**src/rtl/regfile_write_arbiter.sv**
```systemverilog
// Arbitrates the register-file write port between WB and the MDU, tracks pending
// MDU destinations for decode hazards, and forces a steal cycle when the MDU starves.
`timescale 1ns/1ps
module regfile_write_arbiter #(
  parameter int unsigned STARVE_LIMIT = 4
) (
  input  logic        clk,
  input  logic        reset_n,
  input  logic        wb_RegWrite,
  input  logic [4:0]  wb_reg,
  input  logic [31:0] wb_data,
  input  logic        mdu_valid,
  input  logic [4:0]  mdu_reg,
  input  logic [31:0] mdu_data,
  output logic        mdu_ready,
  input  logic        issue_valid,
  input  logic [4:0]  issue_reg,
  input  logic [4:0]  rs,
  input  logic [4:0]  rt,
  output logic        hazard_stall,
  output logic        pipe_stall,
  output logic        RegWrite,
  output logic [4:0]  write_register,
  output logic [31:0] write_data
);

  localparam int unsigned DATA_W     = 32;
  localparam logic [3:0]  STARVE_MAX = 4'(STARVE_LIMIT - 1);

  typedef enum logic {IDLE, STEAL} state_t;

  state_t             state_q, state_d;
  logic [3:0]         starve_q, starve_d;
  logic [31:0]        busy_q, busy_d;

  logic               sel_mdu;
  logic               grant;
  logic               we_sel;
  logic [4:0]         reg_sel;
  logic [DATA_W-1:0]  data_sel;
  logic               handshake;

  // Port selection: WB wins in IDLE, the MDU owns the port during a steal
  always_comb begin
    sel_mdu = 1'b0;
    grant   = 1'b0;
    case (state_q)
      IDLE: begin
        if (!wb_RegWrite && mdu_valid) begin
          sel_mdu = 1'b1;
          grant   = 1'b1;
        end
      end
      STEAL: begin
        sel_mdu = 1'b1;
        grant   = 1'b1;
      end
      default: begin
        sel_mdu = 1'b0;
        grant   = 1'b0;
      end
    endcase
  end

  assign we_sel    = sel_mdu ? mdu_valid : wb_RegWrite;
  assign reg_sel   = sel_mdu ? mdu_reg   : wb_reg;
  assign data_sel  = sel_mdu ? mdu_data  : wb_data;
  assign handshake = mdu_valid && grant;

  // r0 writes are dropped, but the MDU handshake still completes
  assign RegWrite       = reset_n && we_sel && (reg_sel != 5'd0);
  assign write_register = reset_n ? reg_sel  : 5'd0;
  assign write_data     = reset_n ? data_sel : '0;
  assign mdu_ready      = reset_n && grant;
  assign pipe_stall     = (state_q == STEAL);

  // Starvation tracking and steal scheduling
  always_comb begin
    state_d  = IDLE;
    starve_d = 4'd0;
    if (state_q == IDLE && mdu_valid && !grant) begin
      if (starve_q == STARVE_MAX) begin
        state_d = STEAL;
      end else begin
        starve_d = starve_q + 4'd1;
      end
    end
  end

  // Scoreboard: a new issue overrides a completion to the same register
  always_comb begin
    busy_d = busy_q;
    if (handshake) begin
      busy_d[mdu_reg] = 1'b0;
    end
    if (issue_valid && issue_reg != 5'd0) begin
      busy_d[issue_reg] = 1'b1;
    end
    busy_d[0] = 1'b0;
  end

  always_ff @(posedge clk or negedge reset_n) begin
    if (!reset_n) begin
      state_q  <= IDLE;
      starve_q <= 4'd0;
      busy_q   <= 32'd0;
    end else begin
      state_q  <= state_d;
      starve_q <= starve_d;
      busy_q   <= busy_d;
    end
  end

  assign hazard_stall = ((rs != 5'd0) && busy_q[rs]) || ((rt != 5'd0) && busy_q[rt]);

endmodule

```
**config.mk**
```make
export PLATFORM = asap7
export DESIGN_NAME = regfile_write_arbiter
export DESIGN_NICKNAME = d
export VERILOG_FILES = /design/src/rtl/regfile_write_arbiter.sv
export SDC_FILE = /design/constraint.sdc
export NUM_CORES = 1
export LEC_CHECK = 0
export ABC_AREA = 1
export BUFFER_PORTS_ARGS = -buffer_cell BUFx4_ASAP7_75t_R
export CAP_MARGIN = 20
export CORE_ASPECT_RATIO = 0.7
export CORE_UTILIZATION = 35
export CORNER = TC
export DETAILED_ROUTE_END_ITERATION = 10
export GPL_TIMING_DRIVEN = 0
export RECOVER_POWER = 25
export SYNTH_ARGS = -nofsm -noshare
export SYNTH_HDL_FRONTEND = slang
export SYNTH_SLANG_ARGS = --single-unit
```
**constraint.sdc**
```tcl
# times in ps, capacitances in fF
create_clock -name clk -period 230 [get_ports clk]
set_input_delay 11.5 -clock clk [delete_from_list [all_inputs] [get_ports clk]]
set_output_delay 11.5 -clock clk [all_outputs]
set_load 3 [all_outputs]
```
==> flow_summary.json, run 1 <==
{
  "status": "finished, violations left",
  "violations": "setup timing",
  "drt-total-wl_um": 1475,
  "wl_per_cell_um": 2.141,
  "slew_violations": 0,
  "grt_pass1_wl_um": 2181,
  "clock-sinks": 36,
  "drt_pass1_iterations": 3,
  "setup_viol": 63,
  "fp.dieW_um": 16.09,
  "ys.flop_type": "DFFASRHQNx1",
  "cts_buffers": 5,
  "critPathKind": "flop to output port",
  "drc": 0,
  "chipHeight_um": 11.86,
  "ant_nets": 0,
  "gr-total-overflow": 0,
  "core_area_sq_um": 136.5,
  "final_area_sq_um": 71.50,
  "fin_crit_ps": 296.8,
  "cts_tree": "done",
  "gp_congestion": 0.6164,
  "tns_ps": -2503,
  "final_nets": 710,
  "multiInputGateArea_sq_um": 30.20,
  "initial_core_util_pct": 35.62,
  "whs_ps": 4.675,
  "worstPathMaxFanout": 7,
  "placed_area_sq_um": 65.61,
  "ff_latch_area_sq_um": 13.65,
  "grt_setup_unrepaired": "yes",
  "yosys.area.top_type_share_pct": 28.07,
  "vdd_drop_max_uv": 3184,
  "vias": 4580,
  "insertion_delay_ps": 56,
  "avgSynthCellArea_sq_um": 0.1155,
  "cts_root_buffer": "BUFx4",
  "required_ps": 219,
  "ff2ff_path_depth": 9,
  "path_clk_slew_ps": 23,
  "worst_setup_path_start_kind": "flop",
  "stdcell_count": 689,
  "io_pins": 135,
  "r2r_start": "pipe_stall",
  "grt_max_degree": 37,
  "synthTopCellsByArea": "DFFASRHQNx1 (28%), OA21x2 (20%), AOI21x1 (10%)",
  "cap_violations": 0,
  "fillers": 729,
  "worst_pin_slew_ps": 160.6,
  "hold_viol": 0,
  "totalPowerFinal_mw": 0.7567,
  "drt_iter0_markers": 86,
  "io_buffers": 131,
  "via_per_inst": 6.647,
  "clk_path_buf_depth": 2,
  "synthesis.area_sq_um": 48.61,
  "drive_above_1_share_pct": 49.76,
  "p_leak_nw": 62.53,
  "regToRegSetupSlack_ps": -20,
  "min_period_over_period_pct": 129.0,
  "yosysWarningCount": 1,
  "fin_ws_ps": -66.78,
  "track_usage_pct": 9.100,
  "utilization_pct": 52.39,
  "pre_cts_ws_ps": -21.87,
  "n_antenna_cell": 0,
  "place_hpwl_um": 1186,
  "area_growth_pct": 47.09,
  "synth_top_area_cell": "DFFASRHQNx1",
  "worstReg2RegEnd": "busy_q[31]",
  "max_clock_freq_mhz": 3370,
  "synthCells": 421,
  "hold_path_class": "input port to async pin",
  "ys_seq_area_share_pct": 28.07,
  "end_kind": "output port",
  "cp-endpoint": "RegWrite",
  "finalClockSkew_ps": 3.874,
  "critical_path_arrival_ps": 285,
  "critPathLaunch": "pipe_stall",
  "slew_headroom_pct": 49.82,
  "rows": 36,
  "die_area_sq_um": 190.8,
  "dp.cells": 659,
  "grt_pass1_vias": 4149,
  "ys_async_sr_fraction_pct": 100.0,
  "synth_seq_cells": 36,
  "synth.distinct_cells": 24,
  "htree_levels": 2,
  "power_density_mw_per_mm2": 10580
}
## registers in the layout, indices dropped and copies added (netlist names)
name        flops
busy_q         31
pipe_stall      1
starve_q        4
## metal layers
metal / vias up / track usage [%] / wire, um
M3: 291 / 15.77 / 643
M4: 126 / 2.393 / 112
M1: 1766 / - / -
M2: 2397 / 22.15 / 614
M7: - / 0 / 0
M5: 0 / 4.663 / 105
M6: 0 / 0 / 0
## cells by family (layout without fill, tap and decap cells)
kind of cell	Yosys count	count (layout)	share of synthesized area (%)
buffers and inverters	81	242	10.38
AO/OA/AOI/OAI	198	198	42.29
flip-flops	36	36	28.07
other	1	36	0.08998
AND/OR/NAND/NOR	105	105	19.17
## worst max-delay path, stage by stage (launching register included)
cell and delay [ps]:
DFFASRHQNx1 69, INVx3 10, AO21x2 30, BUFx6f 27
NOR2x1 13, AO21x1 19, AND3x1 27, AOI21x1 12
BUFx6f 20
## synthesized netlist by cell type (2+ instances only)
master       count
OA21x2          97
INVx1           52
AOI21x1         43
AO21x1          39
DFFASRHQNx1     36
NAND2x1         35
NOR2x1          28
AND3x1          24
OAI21x1         14
AND2x2           9
BUFx2            9
BUFx6f           6
OR3x1            6
BUFx3            5
INVx2            4
AO21x2           3
INVx3            3
NAND2x2          2
## worst min path at each step
| stage | from | cells past startpoint | to |
|---|---|---|---|
| 4_1_cts | issue_reg[4] | 3 | busy_q[22] |
| 2_1_floorplan | reset_n | 0 | busy_q[10] |
| 6_report | reset_n | 2 | starve_q[0] |
| 5_1_grt | issue_reg[3] | 3 | busy_q[11] |
| 3_3_place_gp | reset_n | 1 | busy_q[7] |
| 3_5_place_dp | reset_n | 1 | busy_q[7] |
## where the power goes
part	internal (mW)	total [mW]	switching [mW]
clock network	0.0700	0.134	0.0639
registers	0.207	0.247	0.0400
logic	0.208	0.376	0.168
total	0.485	0.757	0.271
## cell usage in the layout (no fill, tap or decap), types with 27 or more instances in the layout
master	instances
NAND2x1	35
BUFx6f	46
AO21x1	39
DFFASRHQNx1	36
NOR2x1	27
BUFx4	97
OA21x2	97
AOI21x1	43
INVx1	51
TIEHIx1	36
## final cells by class
type	instances	area share (%)
plain buffers	21	4.078
clock buffers	7	1.203
clock inverters	1	0.1020
inverters	60	4.038
multi-input cells	303	42.23
flip-flops and latches	36	19.09
well taps	72	2.936
tie cells	36	2.202
repair buffers	153	24.12
## repair_timing
| item | CTS | global route |
|---|---|---|
| setup buffers | 12 | 6 |
| hold endpoints to repair | 36 | 0 |
| cloned | 1 | 2 |
| endpoints found under the setup margin | 64 | 70 |
| resized for setup | 24 | 84 |
| hold buffers | 1 | 0 |
| pin swaps | 12 | 12 |
Note: power is estimated with default switching activity, not from simulation.
==> inputs of run 2 (changes only) <==
Settings changed: TNS_END_PERCENT set to 50.
==> flow_summary.json, run 2 (synthesis results as in run 1) <==
{
  "grt_pass1_wl_um": 2173,
  "io_pins": 135,
  "drt-total-wl_um": 1459,
  "grt_setup_unrepaired": "yes",
  "ant_nets": 0,
  "min_period_over_period_pct": 132.5,
  "track_usage_pct": 9.074,
  "slew_violations": 0,
  "drt_pass1_iterations": 3,
  "critPathKind": "flop to output port",
  "initial_core_util_pct": 35.62,
  "critical_path_arrival_ps": 293,
  "swShare_pct": 36.02,
  "grt_pass1_vias": 4110,
  "combPwrFrac_pct": 48.9,
  "core_area_sq_um": 136.5,
  "hold_viol": 0,
  "drt_iter0_markers": 65,
  "finalClockSkew_ps": 3.749,
  "cts_tree": "done",
  "end_kind": "output port",
  "cts_root_buffer": "BUFx4",
  "slew_headroom_pct": 50.40,
  "final_nets": 696,
  "r2r_start": "pipe_stall",
  "vias": 4519,
  "final_common_cell": "BUFx4",
  "cell_internal_pwr_mw": 0.4766,
  "fin_ws_ps": -74.74,
  "insertion_delay_ps": 56,
  "power_density_mw_per_mm2": 10660,
  "hold_path_class": "input port to async pin",
  "clock-sinks": 36,
  "vdd_drop_max_uv": 3080,
  "pre_cts_ws_ps": -21.87,
  "p_leak_nw": 59.36,
  "grt_max_degree": 37,
  "utilization_pct": 51.22,
  "seq_power_share_pct": 33.2,
  "rows": 36,
  "cap_violations": 0,
  "max_clock_freq_mhz": 3282,
  "chipHeight_um": 11.86,
  "required_ps": 219,
  "io_buffers": 131,
  "wl_per_cell_um": 2.161,
  "regMostFlops": "busy_q",
  "place_hpwl_um": 1186,
  "clk_path_buf_depth": 2,
  "regToRegSetupSlack_ps": -14,
  "fin_crit_ps": 304.7,
  "drive_above_1_share_pct": 48.42,
  "setup_viol": 42,
  "worst_setup_path_start_kind": "flop",
  "n_antenna_cell": 0,
  "ff2ff_path_depth": 8,
  "gp_congestion": 0.6164,
  "violations": "setup timing",
  "pwr-share-clk_pct": 17.9,
  "worstPathMaxFanout": 7,
  "via_per_inst": 6.695,
  "switchingPower_mw": 0.2684,
  "worst_pin_slew_ps": 158.7,
  "path_clk_slew_ps": 23,
  "totalPowerFinal_mw": 0.7450,
  "largest_reg_flops": 31,
  "worstReg2RegEnd": "busy_q[31]",
  "cts_buffers": 5,
  "critPathLaunch": "pipe_stall",
  "drc": 0,
  "die_area_sq_um": 190.8,
  "fp.dieW_um": 16.09,
  "final_cell_mix": "BUFx4 (98), OA21x2 (97), INVx1 (52)",
  "htree_levels": 2,
  "status": "finished, violations left",
  "area_growth_pct": 43.79,
  "gr-total-overflow": 0
}
run 2: power groups by stage:
stage | Clock (mW) | Sequential, mW | Combinational, mW
final | 0.133 | 0.248 | 0.364
after CTS | 0.135 | 0.246 | 0.348
after global routing | 0.140 | 0.250 | 0.380
after floorplan | 0 | 0.242 | 0.244
after detailed placement | 0 | 0.251 | 0.342
after global placement | 0 | 0.251 | 0.340
run 2: cell type report:
cell class,instances,area (sq um)
inverter,60,2.872
clock inverter,1,0.07290
sequential,36,13.65
tap,72,2.100
fill,723,66.57
multi-input combinational,303,30.14
buffer,21,2.916
tie,36,1.575
clock buffer,7,0.8602
timing repair buffer,139,15.72
run 2: how the worst max path moves through the flow:
| stage | end | cells after the start |
|---|---|---|
| floorplan | busy_q[31] | 8 |
| global placement | write_data[15] | 7 |
| detailed placement | write_data[15] | 7 |
| CTS | write_data[15] | 7 |
| global route | RegWrite | 8 |
| finish | RegWrite | 8 |
run 2: timing repair:
| action | in CTS | in global routing |
|---|---|---|
| setup buffers | 2 | 2 |
| endpoints found under the setup margin | 64 | 50 |
| gates resized for setup | 21 | 80 |
| pin swaps | 7 | 12 |
| cloned | 1 | 2 |
| hold buffers | 1 | 0 |
| hold endpoints to repair | 36 | 0 |
run 2: worst max-delay path: stages (launching register included):
cell and delay [ps]:
DFFASRHQNx1 76, INVx3 11, AO21x2 30, BUFx6f 26, NOR2x1 13, AO21x1 19, AND3x1 27, AOI21x1 12
BUFx6f 20
run 2: routing by layer:
metal / vias up / routed length, um / GRT usage, %
M7: - / 0 / 0
M2: 2365 / 615 / 22.21
M1: 1738 / - / -
M3: 292 / 630 / 15.63
M4: 124 / 108 / 2.373
M6: 0 / 0 / 0
M5: 0 / 104 / 4.663
run 2: metrics by stage:
stage | TNS, ps | instance area (sq um) | std cells | hold slack (ps)
4_1_cts | -2998 | 67.40 | 671 | 7.312
2_1_floorplan | 0 | 50.14 | 456 | -9.663
5_1_grt | -3038 | 69.90 | 675 | 7.126
3_5_place_dp | -687.2 | 65.61 | 659 | 33.50
6_report | -2697 | 69.90 | 675 | 5.267
3_3_place_gp | -677.0 | 65.61 | 659 | 33.46
